[config.mk]
export PLATFORM = ihp-sg13g2
export DESIGN_NAME = irq_collector_flat
export DESIGN_NICKNAME = d
export VERILOG_FILES = /design/src/rtl/irq_collector_if.sv /design/src/rtl/irq_collector.sv /design/src/flat_wrapper.sv
export SDC_FILE = /design/constraint.sdc
export NUM_CORES = 1
export LEC_CHECK = 0
export BUFFER_PORTS_ARGS = -buffer_cell sg13g2_buf_2
export CORE_UTILIZATION = 50
export DETAILED_ROUTE_END_ITERATION = 16
export GPL_ROUTABILITY_DRIVEN = 0
export PLACE_DENSITY_LB_ADDON = 0.12
export SLEW_MARGIN = 25
export SYNTH_ARGS = -nofsm -noshare
export SYNTH_HDL_FRONTEND = slang
export SYNTH_SLANG_ARGS = --single-unit
[constraint.sdc]
create_clock -name clk -period 1.35 [get_ports clk]
set_clock_uncertainty 0.1 [all_clocks]
set_input_delay 0.135 -clock clk [delete_from_list [all_inputs] [get_ports clk]]
set_output_delay 0.135 -clock clk [all_outputs]
set_load 0.05 [all_outputs]
[src/rtl/irq_collector_if.sv]
// Bundle between event sources/interrupt handler and the irq_collector.
// The handler-side modport drives sources, mask writes and clear requests.
interface irq_collector_if #(
    parameter int N    = 8,
    parameter int ID_W = 3
);
    logic [N-1:0]    src;
    logic            mask_we;
    logic [N-1:0]    mask_in;
    logic            clr_valid;
    logic [N-1:0]    clr_bits;
    logic            clr_ready;
    logic [N-1:0]    pending;
    logic [N-1:0]    mask;
    logic            irq;
    logic [ID_W-1:0] irq_id;

    modport master (
        output src, mask_we, mask_in, clr_valid, clr_bits,
        input  clr_ready, pending, mask, irq, irq_id
    );

    modport slave (
        input  src, mask_we, mask_in, clr_valid, clr_bits,
        output clr_ready, pending, mask, irq, irq_id
    );
endinterface

[src/rtl/irq_collector.sv]
// Sticky interrupt collector: captures source events, masks them, raises a
// registered irq with lowest-index id, and retires bits via a clear handshake.
module irq_collector #(
    parameter int N    = 8,
    parameter int ID_W = 3,
    parameter int EDGE = 1
) (
    input  logic           clk,
    input  logic           rst,
    irq_collector_if.slave bus
);
    typedef enum logic {IDLE = 1'b0, HOLD = 1'b1} state_t;

    state_t          state_reg, state_next;
    logic [N-1:0]    src_q_reg;
    logic [N-1:0]    pending_reg, pending_next;
    logic [N-1:0]    mask_reg;
    logic [N-1:0]    set_bits, clr_eff, active;
    logic            clr_ready_reg;
    logic            clr_accept;
    logic            irq_reg, irq_next;
    logic [ID_W-1:0] irq_id_reg, irq_id_next;

    generate
        for (genvar gi = 0; gi < N; gi++) begin : g_bit
            if (EDGE != 0) begin : g_edge
                assign set_bits[gi] = bus.src[gi] & ~src_q_reg[gi];
            end else begin : g_level
                assign set_bits[gi] = bus.src[gi];
            end
            assign clr_eff[gi]      = clr_accept & bus.clr_bits[gi];
            // OR-ing the set term last lets a same-cycle event survive its clear.
            assign pending_next[gi] = (pending_reg[gi] & ~clr_eff[gi]) | set_bits[gi];
            assign active[gi]       = pending_reg[gi] & mask_reg[gi];
        end
    endgenerate

    always_comb begin
        state_next = state_reg;
        clr_accept = 1'b0;
        case (state_reg)
            IDLE: begin
                if (bus.clr_valid) begin
                    clr_accept = 1'b1;
                    state_next = HOLD;
                end
            end
            HOLD: state_next = IDLE;
            default: state_next = IDLE;
        endcase
    end

    always_comb begin
        irq_next    = |active;
        irq_id_next = '0;
        for (int i = N - 1; i >= 0; i--) begin
            if (active[i]) begin
                irq_id_next = ID_W'(i);
            end
        end
    end

    always_ff @(posedge clk) begin
        if (rst) begin
            state_reg     <= IDLE;
            clr_ready_reg <= 1'b1;
            src_q_reg     <= '0;
            pending_reg   <= '0;
            mask_reg      <= '0;
            irq_reg       <= 1'b0;
            irq_id_reg    <= '0;
        end else begin
            state_reg     <= state_next;
            clr_ready_reg <= (state_next == IDLE);
            src_q_reg     <= bus.src;
            pending_reg   <= pending_next;
            if (bus.mask_we) begin
                mask_reg <= bus.mask_in;
            end
            irq_reg       <= irq_next;
            irq_id_reg    <= irq_id_next;
        end
    end

    assign bus.clr_ready = clr_ready_reg;
    assign bus.pending   = pending_reg;
    assign bus.mask      = mask_reg;
    assign bus.irq       = irq_reg;
    assign bus.irq_id    = irq_id_reg;
endmodule

[src/flat_wrapper.sv]
// flat-port wrapper written by rule: the top's interface ports become plain ports
module irq_collector_flat 
#(
    parameter int N    = 8,
    parameter int ID_W = 3,
    parameter int EDGE = 1
)
  (clk, rst, bus_src, bus_mask_we, bus_mask_in, bus_clr_valid, bus_clr_bits, bus_clr_ready, bus_pending, bus_mask, bus_irq, bus_irq_id);
  irq_collector_if #(.N(N), .ID_W(ID_W)) bus_i ();
  input  logic clk;
  input  logic rst;
  input wire logic [$bits(bus_i.src)-1:0] bus_src;
  input wire logic [$bits(bus_i.mask_we)-1:0] bus_mask_we;
  input wire logic [$bits(bus_i.mask_in)-1:0] bus_mask_in;
  input wire logic [$bits(bus_i.clr_valid)-1:0] bus_clr_valid;
  input wire logic [$bits(bus_i.clr_bits)-1:0] bus_clr_bits;
  output wire logic [$bits(bus_i.clr_ready)-1:0] bus_clr_ready;
  output wire logic [$bits(bus_i.pending)-1:0] bus_pending;
  output wire logic [$bits(bus_i.mask)-1:0] bus_mask;
  output wire logic [$bits(bus_i.irq)-1:0] bus_irq;
  output wire logic [$bits(bus_i.irq_id)-1:0] bus_irq_id;
  assign bus_i.src = bus_src;
  assign bus_i.mask_we = bus_mask_we;
  assign bus_i.mask_in = bus_mask_in;
  assign bus_i.clr_valid = bus_clr_valid;
  assign bus_i.clr_bits = bus_clr_bits;
  assign bus_clr_ready = bus_i.clr_ready;
  assign bus_pending = bus_i.pending;
  assign bus_mask = bus_i.mask;
  assign bus_irq = bus_i.irq;
  assign bus_irq_id = bus_i.irq_id;
  irq_collector #(.N(N), .ID_W(ID_W), .EDGE(EDGE)) u_core (.clk(clk), .rst(rst), .bus(bus_i));
endmodule
[ihp-sg13g2_excerpts/config.mk]
# Excerpt of ihp-sg13g2/config.mk
# A value set with ?= is a default, which the design's own settings replace.
export DONT_USE_CELLS += \
sg13g2_lgcp_1 \
sg13g2_sighold \
sg13g2_slgcp_1 \
sg13g2_dfrbp_2
export IO_PLACER_V ?= Metal2
export IO_PLACER_H ?= Metal3
export MIN_ROUTING_LAYER    ?= Metal2
export MAX_ROUTING_LAYER    ?= Metal5
[ihp-sg13g2_excerpts/tech.lef]
# Excerpt of ihp-sg13g2/lef/sg13g2_tech.lef
LAYER Metal1
  TYPE ROUTING ;
  DIRECTION HORIZONTAL ;
  PITCH 0.42 ;
  WIDTH 0.16 ;
END Metal1
LAYER Metal2
  TYPE ROUTING ;
  DIRECTION VERTICAL ;
  PITCH 0.48 ;
  WIDTH 0.20 ;
END Metal2
LAYER Metal3
  TYPE ROUTING ;
  DIRECTION HORIZONTAL ;
  PITCH 0.42 ;
  WIDTH 0.20 ;
END Metal3
LAYER Metal4
  TYPE ROUTING ;
  DIRECTION VERTICAL ;
  PITCH 0.48 ;
  WIDTH 0.20 ;
END Metal4
LAYER Metal5
  TYPE ROUTING ;
  DIRECTION HORIZONTAL ;
  PITCH 0.42 ;
  WIDTH 0.20 ;
END Metal5
# Excerpt of ihp-sg13g2/lef/sg13g2_stdcell.lef
SITE CoreSite
  CLASS CORE ;
  SIZE 0.48 BY 3.78 ;
END CoreSite
[ihp-sg13g2_excerpts/setRC.tcl]
# Excerpt of ihp-sg13g2/setRC.tcl
# Resistance in kohm and capacitance in pF, per um of wire. Final timing uses extracted values instead.
set_layer_rc -layer Metal2 -resistance 2.53519E-03 -capacitance 1.69121E-04
set_layer_rc -layer Metal3 -resistance 1.54329E-03 -capacitance 1.82832E-04
set_layer_rc -layer Metal4 -resistance 6.31424E-04 -capacitance 1.66454E-04
set_layer_rc -layer Metal5 -resistance 6.84051E-04 -capacitance 8.57431E-05
set_wire_rc -signal -resistance 2.07259E-03 -capacitance 1.73072E-04
set_wire_rc -clock -resistance 2.48603E-03 -capacitance 1.44812E-04
[ihp-sg13g2_excerpts/cells.lib]
/* Excerpt of the cell library that the flow read, with its values unchanged. Cells: for some kinds
   of gate, the type with the most instances after synthesis of run 1. Some cells of the worst setup
   path after synthesis of run 1 are included. Some of that path's arcs have their delay table, in
   full. Where several tables fit an arc's edges, the slowest sets its delay; tables that set no
   delay on this path are left out. The other tables are samples, cut to their first index points.
   Other cells, attributes and tables are omitted. */
/* ihp-sg13g2/lib/sg13g2_stdcell_typ_1p20V_25C.lib */
library (sg13g2_stdcell_typ_1p20V_25C) {
  delay_model : table_lookup;
  capacitive_load_unit (1,pf);
  leakage_power_unit : "1pW";
  time_unit : "1ns";
  voltage_unit : "1V";
  input_threshold_pct_fall : 50;
  input_threshold_pct_rise : 50;
  nom_temperature : 25;
  nom_voltage : 1.2;
  output_threshold_pct_fall : 50;
  output_threshold_pct_rise : 50;
  slew_lower_threshold_pct_fall : 20;
  slew_lower_threshold_pct_rise : 20;
  slew_upper_threshold_pct_fall : 80;
  slew_upper_threshold_pct_rise : 80;
  operating_conditions (sg13g2_stdcell_typ_1p20V_25C) {
    process : 1;
    temperature : 25;
    voltage : 1.2;
  }
  lu_table_template (TIMING_DELAY_7x7ds1) {
    variable_1 : input_net_transition;
    variable_2 : total_output_net_capacitance;
  }
  power_lut_template (passive_POWER_7x1ds1) {
    variable_1 : input_transition_time;
  }
  cell (sg13g2_a22oi_1) {
    area : 10.8486;
    cell_leakage_power : 138.865;
    pin (Y) {
      direction : "output";
      function : "!((A1*A2)+(B1*B2))";
      max_capacitance : 0.3;
      timing () {
        related_pin : "B2";
        timing_sense : negative_unate;
        timing_type : combinational;
        when : "(A1 * !A2)";
        cell_fall (TIMING_DELAY_7x7ds1) {
          index_1 ("0.0186, 0.0966, 0.174, 0.3294, 0.6408, 1.263, 2.5074");
          index_2 ("0.001, 0.0234, 0.039, 0.0648, 0.108, 0.18, 0.3");
          values ( \
            "0.0346027, 0.128508, 0.192537, 0.297978, 0.474808, 0.768829, 1.25867", \
            "0.0598503, 0.170419, 0.23514, 0.340913, 0.517417, 0.811947, 1.30177", \
            "0.0741788, 0.206527, 0.275347, 0.382694, 0.559502, 0.853616, 1.34394", \
            "0.0935818, 0.263053, 0.343488, 0.461037, 0.642365, 0.936887, 1.42612", \
            "0.1207, 0.346919, 0.449692, 0.590871, 0.795374, 1.10384, 1.59528", \
            "0.156251, 0.466003, 0.601299, 0.786018, 1.0386, 1.39681, 1.92503", \
            "0.202641, 0.623543, 0.812434, 1.06019, 1.39482, 1.84742, 2.47895" \
          );
        }
      }
    }
    pin (A1) {
      direction : "input";
      capacitance : 0.00310361;
    }
    pin (A2) {
      direction : "input";
      capacitance : 0.00309569;
    }
    pin (B1) {
      direction : "input";
      capacitance : 0.00303787;
    }
    pin (B2) {
      direction : "input";
      capacitance : 0.00301539;
    }
  }
  cell (sg13g2_dfrbpq_1) {
    area : 48.9888;
    cell_leakage_power : 510.516;
    pin (Q) {
      direction : "output";
      function : "IQ";
      max_capacitance : 0.3;
      timing () {
        related_pin : "CLK";
        timing_sense : non_unate;
        timing_type : rising_edge;
        cell_rise (TIMING_DELAY_7x7ds1) {
          index_1 ("0.0186, 0.0966, 0.174, 0.3294, 0.6408, 1.263, 2.5074");
          index_2 ("0.001, 0.0234, 0.039, 0.0648, 0.108, 0.18, 0.3");
          values ( \
            "0.156312, 0.221556, 0.264872, 0.336742, 0.456284, 0.655461, 0.98727", \
            "0.193883, 0.259702, 0.303134, 0.374646, 0.494267, 0.693571, 1.02603", \
            "0.219552, 0.28525, 0.328671, 0.400172, 0.519756, 0.718981, 1.05283", \
            "0.258003, 0.323679, 0.367198, 0.438686, 0.558207, 0.75734, 1.0894", \
            "0.313349, 0.378983, 0.422406, 0.494019, 0.613563, 0.812697, 1.14462", \
            "0.389671, 0.455303, 0.498808, 0.570266, 0.689911, 0.889149, 1.22102", \
            "0.492522, 0.55849, 0.601935, 0.673454, 0.793027, 0.992345, 1.32417" \
          );
        }
      }
    }
    pin (CLK) {
      direction : "input";
      capacitance : 0.00276968;
      internal_power () {
        rise_power (passive_POWER_7x1ds1) {
          index_1 ("0.0186, 0.0966");
          values ( \
            "0.0110468, 0.0106605" \
          );
        }
      }
    }
    pin (D) {
      direction : "input";
      capacitance : 0.00141962;
    }
    pin (RESET_B) {
      direction : "input";
      capacitance : 0.00508666;
    }
    ff (IQ,IQN) {
      clear : "RESET_B'";
      clocked_on : "CLK";
      next_state : "D";
    }
  }
  cell (sg13g2_inv_1) {
    area : 5.4432;
    cell_leakage_power : 63.0032;
    pin (Y) {
      direction : "output";
      function : "!(A)";
      max_capacitance : 0.3;
    }
    pin (A) {
      direction : "input";
      capacitance : 0.00286745;
    }
  }
  cell (sg13g2_nand2_1) {
    area : 7.2576;
    cell_leakage_power : 81.2456;
    pin (Y) {
      direction : "output";
      function : "!(A*B)";
      max_capacitance : 0.3;
    }
    pin (A) {
      direction : "input";
      capacitance : 0.00288593;
    }
    pin (B) {
      direction : "input";
      capacitance : 0.00297812;
    }
  }
  cell (sg13g2_nor2_1) {
    area : 7.2576;
    cell_leakage_power : 82.9235;
    pin (Y) {
      direction : "output";
      function : "!(A+B)";
      max_capacitance : 0.3;
    }
    pin (A) {
      direction : "input";
      capacitance : 0.00304068;
    }
    pin (B) {
      direction : "input";
      capacitance : 0.00291906;
    }
  }
  cell (sg13g2_o21ai_1) {
    area : 9.072;
    pin (Y) {
      direction : "output";
      function : "!((A1+A2)*B1)";
      max_capacitance : 0.3;
      timing () {
        related_pin : "A1";
        timing_sense : negative_unate;
        timing_type : combinational;
        cell_rise (TIMING_DELAY_7x7ds1) {
          index_1 ("0.0186, 0.0966, 0.174, 0.3294, 0.6408, 1.263, 2.5074");
          index_2 ("0.001, 0.0234, 0.039, 0.0648, 0.108, 0.18, 0.3");
          values ( \
            "0.0668415, 0.223627, 0.330984, 0.508018, 0.804765, 1.29807, 2.12143", \
            "0.0953483, 0.256032, 0.363672, 0.540956, 0.837477, 1.33134, 2.15476", \
            "0.113884, 0.283765, 0.391799, 0.569293, 0.86581, 1.36012, 2.18272", \
            "0.14018, 0.334521, 0.447091, 0.626565, 0.923634, 1.41808, 2.24234", \
            "0.177062, 0.419033, 0.545726, 0.737104, 1.04045, 1.5361, 2.35958", \
            "0.230108, 0.545586, 0.69841, 0.92049, 1.25197, 1.76604, 2.59242", \
            "0.311662, 0.729801, 0.929623, 1.20332, 1.59581, 2.17108, 3.04503" \
          );
        }
      }
    }
    pin (A1) {
      direction : "input";
      capacitance : 0.00337155;
    }
    pin (A2) {
      direction : "input";
      capacitance : 0.0033406;
    }
    pin (B1) {
      direction : "input";
      capacitance : 0.00320963;
    }
  }
}
# Cells and area after synthesis of run 1, for the excerpt's cell types
# synth_cell_usage
cell_type,count,area_um2
dfrbpq_1,30,1469.7
nand2_1,25,181.4
a22oi_1,11,119.3
nor2_1,10,72.6
inv_1,9,49.0
o21ai_1,2,18.1
types not in the excerpt (11),39,375.6
total,126,2285.7

# Worst setup path after synthesis of run 1, arc by arc
# OpenSTA, ideal clock, no wires.
# synth_path_start
path_type,register to register
launch_clk_at_ns,0.0000
# synth_arcs
cell_type,arc,edge_in_out,input_slew_ns,fanout,output_load_pF,cell_delay_ns,out_arrival_ns
dfrbpq_1,CLK to Q,rise to rise,0.0000,4,0.0594,0.3125,0.3125
nand2_1,B to Y,rise to fall,0.2472,1,0.0033,0.0966,0.4092
o21ai_1,A1 to Y,fall to rise,0.0684,1,0.0031,0.0998,0.5090
a22oi_1,B2 to Y,rise to fall,0.0710,1,0.0033,0.0622,0.5712
o21ai_1,A1 to Y,fall to rise,0.0845,1,0.0014,0.0939,0.6651
# synth_capture
arrival_ns,0.6651
t_required_ns,1.1224
path_slack_ns,0.4574

==> results of run 1 <==
==> layout make-up <==
type / instances / area, um2
fill: 202 / 991
multi-input combinational: 82 / 719
clock inverter: 2 / 10.9
timing repair buffer: 73 / 780
clock buffer: 9 / 81.6
tie: 30 / 218
inverter: 9 / 49.0
sequential: 30 / 1470
==> stage by stage <==
step / area (um2) / total power, W / worst slack [ps]
after global placement: 2940 / 0.00148 / 460
final: 3330 / 0.00185 / 327
after detailed placement: 2940 / 0.00149 / 382
after global routing: 3330 / 0.00192 / 327
after CTS: 3330 / 0.00186 / 373
after floorplan: 2500 / 0.00141 / 457
==> worst max-delay path: cells and delay by family <==
family,cells,cell delay (ps)
buffers and inverters,3,850
and+or+nand+nor,1,60
==> logic make-up after synthesis <==
kind of cell / share of synthesized area (%)
AND/OR/NAND/NOR: 20.6
buffers and inverters: 3.97
AO/OA/AOI/OAI: 10.9
flip-flops: 64.3
other: 0.318
==> report_power, final <==
group | total (W) | internal, W | switching (W)
Sequential | 0.00127 | 0.00125 | 0.0000230
Clock | 0.000340 | 0.000135 | 0.000205
Combinational | 0.000238 | 0.000101 | 0.000137
Total | 0.00185 | 0.00149 | 0.000365
==> synth_stat cells, drive strengths merged <==
| cell | count | area (um2) |
|---|---|---|
| dfrbpq | 30 | 1470 |
| and2 | 2 | 18.1 |
| inv | 9 | 49.0 |
| nor3 | 1 | 9.07 |
| a221oi | 1 | 14.5 |
| buf | 4 | 41.7 |
| nand2b | 9 | 81.6 |
| tiehi | 1 | 7.26 |
| nor2 | 10 | 72.6 |
| a21oi | 10 | 96.2 |
| nand2 | 25 | 181 |
| o21ai | 2 | 18.1 |
| a22oi | 11 | 119 |
| nor2b | 11 | 107 |
==> cells in the final DEF (no fill, tap or decap), types with 2 or more instances in the layout <==
master,Yosys,layout
nand2_1,25,25
o21ai_1,2,2
buf_2,3,57
nor2b_1,9,9
dlygate4sd3_1,0,18
nor2_1,10,10
buf_1,0,7
tiehi,1,30
nand2b_1,9,9
dfrbpq_1,30,30
a22oi_1,11,11
inv_1,9,11
a21oi_1,9,9
and2_1,2,2
nor2b_2,2,2
==> layer usage <==
| layer | wire length (um) | global-route usage (%) |
|---|---|---|
| Metal3 | 1970 | 10.4 |
| Metal2 | 3100 | 21.8 |
| Metal5 | 32 | 0 |
| Metal4 | 293 | 0.232 |
==> worst paths after layout <==
check,from,endpoint,slack [ps],cells after the start
max,rst,u_core.src_q_reg[5],330,4
max reg2reg,u_core.state_reg,u_core.bus.pending[3],450,5
min reg2reg,u_core.bus.mask[2],u_core.bus.mask[2],240,2
min,bus_clr_bits[5],u_core.bus.pending[5],30,4
==> qor.yml, run 1 <==
ys_ff_latch: 30
dp_hpwl_um: 4030
setup_tns_ps: 0
port_buffers: 48
synth.distinct_cells: 17
hp-class: "in -> reg"
ir_drop_mv: 6.94
slowest_delay_ps: 370
clk_path_buf_depth: 2
nWellTaps: 0
antenna_found_initial: 0
vias: 1184
area_growth_syn_to_layout_pct: 45.6
slew_viol_final: 0
rows: 17
finalHoldViolCount: 0
grt_max_degree: 9
grt_pass1_wl_um: 8460
whs_ps: 34.6
grt_pass1_vias: 1239
fmax_ghz: 0.978
clock-root-buffer: "buf_2"
core_um2: 4320
worstPathArrival_ps: 1040
dp_cells: 206
path_max_fanout: 5
clock_latency_ps: 230
die_w_um: 103
dieArea_um2: 10500
path_clk_slew_ps: 50
leakage_nw: 82.0
endpoint_kind: "flip-flop"
crit_chain: "dlygate4sd3_1 > buf_2 > nor2b_1 > dlygate4sd3_1"
overflow: 0
cap_violations: 0
ant_nets: 0
hold_buffers: 18
synthesis.area_um2: 2290
synth_cells: 126
stdcell_count: 235
crit_required_ps: 1370
tightestPinTransition_ps: 142
period_needed_ps: 1020
relSlewSlack_pct: 94.3
start_util_pct: 52.9
cts_tree: "done"
cts_setup_buffers: 0
grt_setup_unrepaired: "no"
die_height_um: 103
cts_buffers: 9
cts.sinks: 30
dr.pass1.iters: 4
slowest_stage: "dlygate4sd3_1"
drt_iter0_markers: 46
setup_viol: 0
drc: 0
viasPerCell: 5.04
crit_path_frequent_cell: "dlygate4sd3_1"
fin_nets: 263
n_antenna_cell: 0
cellPowerDensity_nw_per_um2: 556
wl_per_cell_um: 23.0
cts_resized: 0
htree_levels: 3
avgSynthCellArea_um2: 18.1
drive_gt1_share_pct: 25.5
yosysSeqAreaShare_pct: 64.3
grt_usage_pct: 7.70
period_share_pct: 75.8
status: "finished clean"
drv_fanout: 0
post-route-util_pct: 77.1
path_class: "in -> reg"
ioPinCount: 49
ys_warn_count: 1
cp-start-kind: "input pin"
wirelength_um: 5400
(Power assumes the default switching activity.)
==> run 2, diff against run 1 <==
--- a/config.mk
+++ b/config.mk
@@ -6,7 +6,7 @@
 export NUM_CORES = 1
 export LEC_CHECK = 0
 export BUFFER_PORTS_ARGS = -buffer_cell sg13g2_buf_2
-export CORE_UTILIZATION = 50
+export CORE_UTILIZATION = 49
 export DETAILED_ROUTE_END_ITERATION = 16
 export GPL_ROUTABILITY_DRIVEN = 0
 export PLACE_DENSITY_LB_ADDON = 0.12
==> constraint.sdc (replaced) <==
create_clock -name clk -period 1 [get_ports clk]
set_clock_uncertainty 0.1 [all_clocks]
set_input_delay 0.1 -clock clk [delete_from_list [all_inputs] [get_ports clk]]
set_output_delay 0.1 -clock clk [all_outputs]
set_load 0.05 [all_outputs]
==> qor.yml, run 2 (synthesis gave the netlist of run 1 again) <==
hold_buffers: 25  # +7
total_power_w: 0.00249  # +34%
mostFrequentLayoutCell: "buf_2"
post-route-util_pct: 79.8  # +2.7 points
cp-start-kind: "input pin"
reg2reg_to: "u_core.bus.mask[4]"
area_growth_syn_to_layout_pct: 51.8
ir_drop_mv: 10.9  # +57%
n_antenna_cell: 0  # unchanged
route.metal4.wl_um: 100  # -66%
cap_violations: 0  # unchanged
fin_nets: 273  # +3.8%
relSlewSlack_pct: 94.2  # -0.13 points
clock_latency_ps: 240  # about the same
setup_tns_ps: 0  # unchanged
path_max_fanout: 1  # -4
fillers: 194  # -4.0%
ioPinCount: 49  # unchanged
start_util_pct: 52.6  # -0.38 points
cts_buffers: 9  # unchanged
cts.sinks: 30  # unchanged
core_um2: 4350  # +0.71%
cts_setup_buffers: 0  # unchanged
path_class: "in -> reg"
whs_endpoint: "u_core.bus.pending[5]"
drt_iter0_markers: 76  # +65%
grt_usage_pct: 6.75  # -0.95 points
port_buffers: 48  # unchanged
tightestPinTransition_ps: 146  # +3.35 ps
timing.rr.start: "u_core.bus.mask[4]"
pre_cts_slack_ps: 95.1  # -287 ps
finalHoldViolCount: 0  # unchanged
seqCellArea_um2: 1470  # unchanged
drc: 0  # unchanged
metal3WireLength_um: 1760  # -11%
rows: 17  # unchanged
vias: 1126  # -4.9%
grt_pass1_wl_um: 7560  # -11%
endpoint_kind: "flip-flop"
grt_setup_unrepaired: "no"
top_layer: "Metal4"
dr.pass1.iters: 4  # unchanged
ant_nets: 0  # unchanged
viasPerCell: 4.60  # -8.8%
grt_max_degree: 9  # unchanged
finalWorstSetupSlack_ps: 11.4  # -316 ps
hp-class: "in -> reg"
grt_pass1_vias: 1189  # -4.0%
layout_common_cells: "buf_2, dfrbpq_1, tiehi"
setup_viol: 0  # unchanged
hp-start: "bus_clr_bits[5]"
htree_levels: 3  # unchanged
clk_path_buf_depth: 2  # unchanged
dp_hpwl_um: 3560  # -11%
multiInputGateArea_um2: 724  # +0.76%
path_clk_slew_ps: 50  # about the same
antenna_found_initial: 0  # unchanged
leakage_nw: 77.0  # -6.1%
reg2reg_depth: 3  # -2
die_w_um: 103  # +0.67%
cts_tree: "done"
wl_per_cell_um: 19.4  # -15%
period_needed_ps: 989
fmax_ghz: 1.01
drive_gt1_share_pct: 25.3  # -0.23 points
dieArea_um2: 10700  # +1.3%
cellPowerDensity_nw_per_um2: 717  # +29%
period_share_pct: 98.9
wirelength_um: 4760  # -12%
dpl_cell_area_um2: 2960  # +0.80%
worstPathArrival_ps: 1010  # -30 ps
die_height_um: 103  # +0.67%
metal2Wirelength_um: 2900  # -6.6%
drv_fanout: 0  # unchanged
hold_path_depth: 4  # unchanged
nWellTaps: 0  # unchanged
overflow: 0  # unchanged
status: "finished clean"
crit_required_ps: 1020  # -350 ps
slew_viol_final: 0  # unchanged
clock-root-buffer: "buf_2"
reg2reg_slack_ps: 40  # -410 ps
postLayoutCellArea_um2: 3470  # +4.3%
## run 2: repair_timing
item | in CTS | in global routing
gates resized for setup | 0 | 1
setup endpoints to repair | 0 | 1
hold endpoints to repair | 24 | 1
## run 2: how the worst max path moves through the flow
stage                                from                    end  depth (start not counted)
global route               bus_mask_in[4]     u_core.bus.mask[4]                          5
detailed placement          bus_clr_valid  u_core.bus.pending[6]                          6
CTS                        bus_mask_in[4]     u_core.bus.mask[4]                          5
finish                     bus_mask_in[4]     u_core.bus.mask[4]                          5
floorplan           u_core.bus.pending[7]   u_core.bus.irq_id[0]                          4
global placement            bus_clr_valid  u_core.bus.pending[0]                          6
## run 2: layout make-up
cell class	instances	share of cell area, %
Clock buffer	9	2.35
Timing Repair Buffer	83	26.5
Multi-Input combinational cell	82	20.9
Tie cell	30	6.27
Clock inverter	2	0.314
Sequential cell	30	42.3
Inverter	9	1.41
## run 2: metrics by stage
step | instances | hold WS, ps
6_report | 245 | 18.4
5_1_grt | 245 | -1.14
4_1_cts | 245 | 8.92
3_5_place_dp | 209 | 162
3_3_place_gp | 209 | 160
2_1_floorplan | 155 | 90.1
## run 2: power breakdown
part / switching (W) / internal, W
Combinational: 0.000181 / 0.000153
Sequential: 0.0000292 / 0.00169
Clock: 0.000252 / 0.000181
Total: 0.000462 / 0.00203
## run 2: per-layer routing
layer / vias up / GRT usage [%]
Metal5: - / 0
Metal4: 0 / 0
Metal3: 25 / 9.27
Metal2: 461 / 19.1
Metal1: 640 / -
## run 2: worst max-delay path: stages
cell	delay (ps)
dlygate4sd3_1	350
buf_2	70
nand2_1	60
a21oi_2	60
dlygate4sd3_1	370
==> run 3, diff against run 2 <==
--- a/config.mk
+++ b/config.mk
@@ -5,9 +5,9 @@
 export SDC_FILE = /design/constraint.sdc
 export NUM_CORES = 1
 export LEC_CHECK = 0
-export BUFFER_PORTS_ARGS = -buffer_cell sg13g2_buf_2
-export CORE_UTILIZATION = 49
+export CORE_UTILIZATION = 50
 export DETAILED_ROUTE_END_ITERATION = 16
+export DONT_BUFFER_PORTS = 1
 export GPL_ROUTABILITY_DRIVEN = 0
 export PLACE_DENSITY_LB_ADDON = 0.12
 export SLEW_MARGIN = 25
==> constraint.sdc (replaced) <==
create_clock -name clk -period 0.96 [get_ports clk]
set_clock_uncertainty 0.1 [all_clocks]
set_input_delay 0.096 -clock clk [delete_from_list [all_inputs] [get_ports clk]]
set_output_delay 0.096 -clock clk [all_outputs]
set_load 0.05 [all_outputs]
==> qor.yml, run 3 (synthesis gave the netlist of run 1 again) <==
grt_pass1_vias: 1058  # -11%
cts.sinks: 30  # unchanged
layout_common_cells: "tiehi, nand2_1, dfrbpq_1"
path_max_fanout: 4  # +3
path_clk_slew_ps: 50  # about the same
cp-start-kind: "flip-flop"
drt_iter0_markers: 63  # -17%
period_share_pct: 95.9
overflow: 0  # unchanged
finalHoldViolCount: 19  # +19
start_util_pct: 52.9  # +0.38 points
tightestPinTransition_ps: 239  # +93.1 ps
mostFrequentLayoutCell: "tiehi"
setup_tns_ps: 0  # unchanged
crit_required_ps: 970  # -50 ps
ant_nets: 0  # unchanged
vias: 981  # -13%
dpl_cell_area_um2: 2580  # -13%
whs_endpoint: "u_core.state_reg"
drc: 0  # unchanged
fmax_ghz: 1.09
worstPathArrival_ps: 930  # -80 ps
grt_usage_pct: 6.43  # -0.33 points
dr.pass1.iters: 4  # unchanged
n_antenna_cell: 0  # unchanged
hp-start: "rst"
reg2reg_slack_ps: 40  # about the same
wl_per_cell_um: 22.9  # +18%
cts_setup_buffers: 0  # unchanged
grt_setup_unrepaired: "no"
die_w_um: 103  # -0.66%
endpoint_kind: "flip-flop"
drv_fanout: 0  # unchanged
cts_buffers: 9  # unchanged
setup_viol: 0  # unchanged
cap_violations: 0  # unchanged
nWellTaps: 0  # unchanged
area_growth_syn_to_layout_pct: 25.2
period_needed_ps: 920
relSlewSlack_pct: 90.5  # -3.7 points
clock_latency_ps: 230  # about the same
antenna_found_initial: 0  # unchanged
core_um2: 4320  # -0.71%
dp_hpwl_um: 3230  # -9.4%
wirelength_um: 4360  # -8.5%
fillers: 236  # +22%
grt_pass1_wl_um: 7040  # -6.9%
clock-root-buffer: "buf_2"
hp-class: "in -> reg"
port_buffers: 0  # -100%
clk_path_buf_depth: 2  # unchanged
postLayoutCellArea_um2: 2860  # -18%
path_class: "reg -> reg"
hold_path_depth: 1  # -3
grt_max_degree: 28  # +19
rows: 17  # unchanged
violations: "hold timing"
slew_viol_final: 0  # unchanged
hold_buffers: 14  # -44%
drive_gt1_share_pct: 10.0  # -15 points
die_height_um: 103  # -0.66%
viasPerCell: 5.16  # +12%
htree_levels: 3  # unchanged
timing.rr.start: "u_core.bus.mask[3]"
fin_nets: 218  # -20%
cellPowerDensity_nw_per_um2: 869  # +21%
status: "finished with violations"
ioPinCount: 49  # unchanged
ir_drop_mv: 4.85  # -55%
reg2reg_to: "u_core.bus.mask[3]"
leakage_nw: 102  # +32%
cts_tree: "done"
dieArea_um2: 10500  # -1.3%
reg2reg_depth: 3  # unchanged
whs_ps: -184  # -203 ps
-- run 3: changes by cell type in the layout (fill, tap and decap cells not counted), sizes merged --
cell,previous run,this run
dlygate4sd3,25,11
buf,67,26
-- run 3: repair_timing --
| action | 4_1_cts | 5_1_grt |
|---|---|---|
| setup endpoints to repair | 0 | 6 |
| resized for setup | 0 | 6 |
| hold endpoints to repair | 30 | 19 |
-- run 3: area by class of cell --
cell class                      count  area [um2]  share of cell area [%]
Tie cell                           30         218                    7.60
Multi-Input combinational cell     82         719                    25.1
Timing Repair Buffer               28         305                    10.6
Clock inverter                      2        10.9                   0.380
Clock buffer                        9        81.6                    2.85
Inverter                            9        49.0                    1.71
Sequential cell                    30        1480                    51.7
-- run 3: power by group --
part           internal (W)  switching, W
Sequential          0.00177     0.0000493
Combinational     0.0000821      0.000134
Clock              0.000189      0.000269
-- run 3: per-stage QoR --
stage | power [W] | instances | setup WS, ps | utilization [%]
finish | 0.00249 | 190 | 39.6 | 66.3
global route | 0.00258 | 190 | 3.62 | 66.3
CTS | 0.00250 | 193 | 21.9 | 67.2
detailed placement | 0.00202 | 168 | 126 | 59.7
global placement | 0.00201 | 168 | 156 | 59.7
floorplan | 0.00199 | 155 | 67.4 | -
-- run 3: how the worst max path moves through the flow --
stage                                     start               endpoint  cells past startpoint
after CTS                    u_core.bus.mask[5]     u_core.bus.mask[5]                      3
after detailed placement       u_core.state_reg  u_core.bus.pending[6]                      5
after global routing         u_core.bus.mask[3]     u_core.bus.mask[3]                      3
after global placement         u_core.state_reg  u_core.bus.pending[6]                      5
final                        u_core.bus.mask[3]     u_core.bus.mask[3]                      3
after floorplan           u_core.bus.pending[7]   u_core.bus.irq_id[0]                      4
-- run 3: layer usage --
layer | track usage [%] | wire, um | up-vias
Metal5 | 0 | 0 | -
Metal4 | 0.418 | 152 | 0
Metal2 | 16.9 | 2370 | 430
Metal1 | - | - | 529
Metal3 | 9.48 | 1840 | 22
-- run 3: critical path, cell delays in order, from the launching register on --
cell and delay (ps):
dfrbpq_2 210, nand2b_1 60, a21oi_1 70, dlygate4sd3_1 370
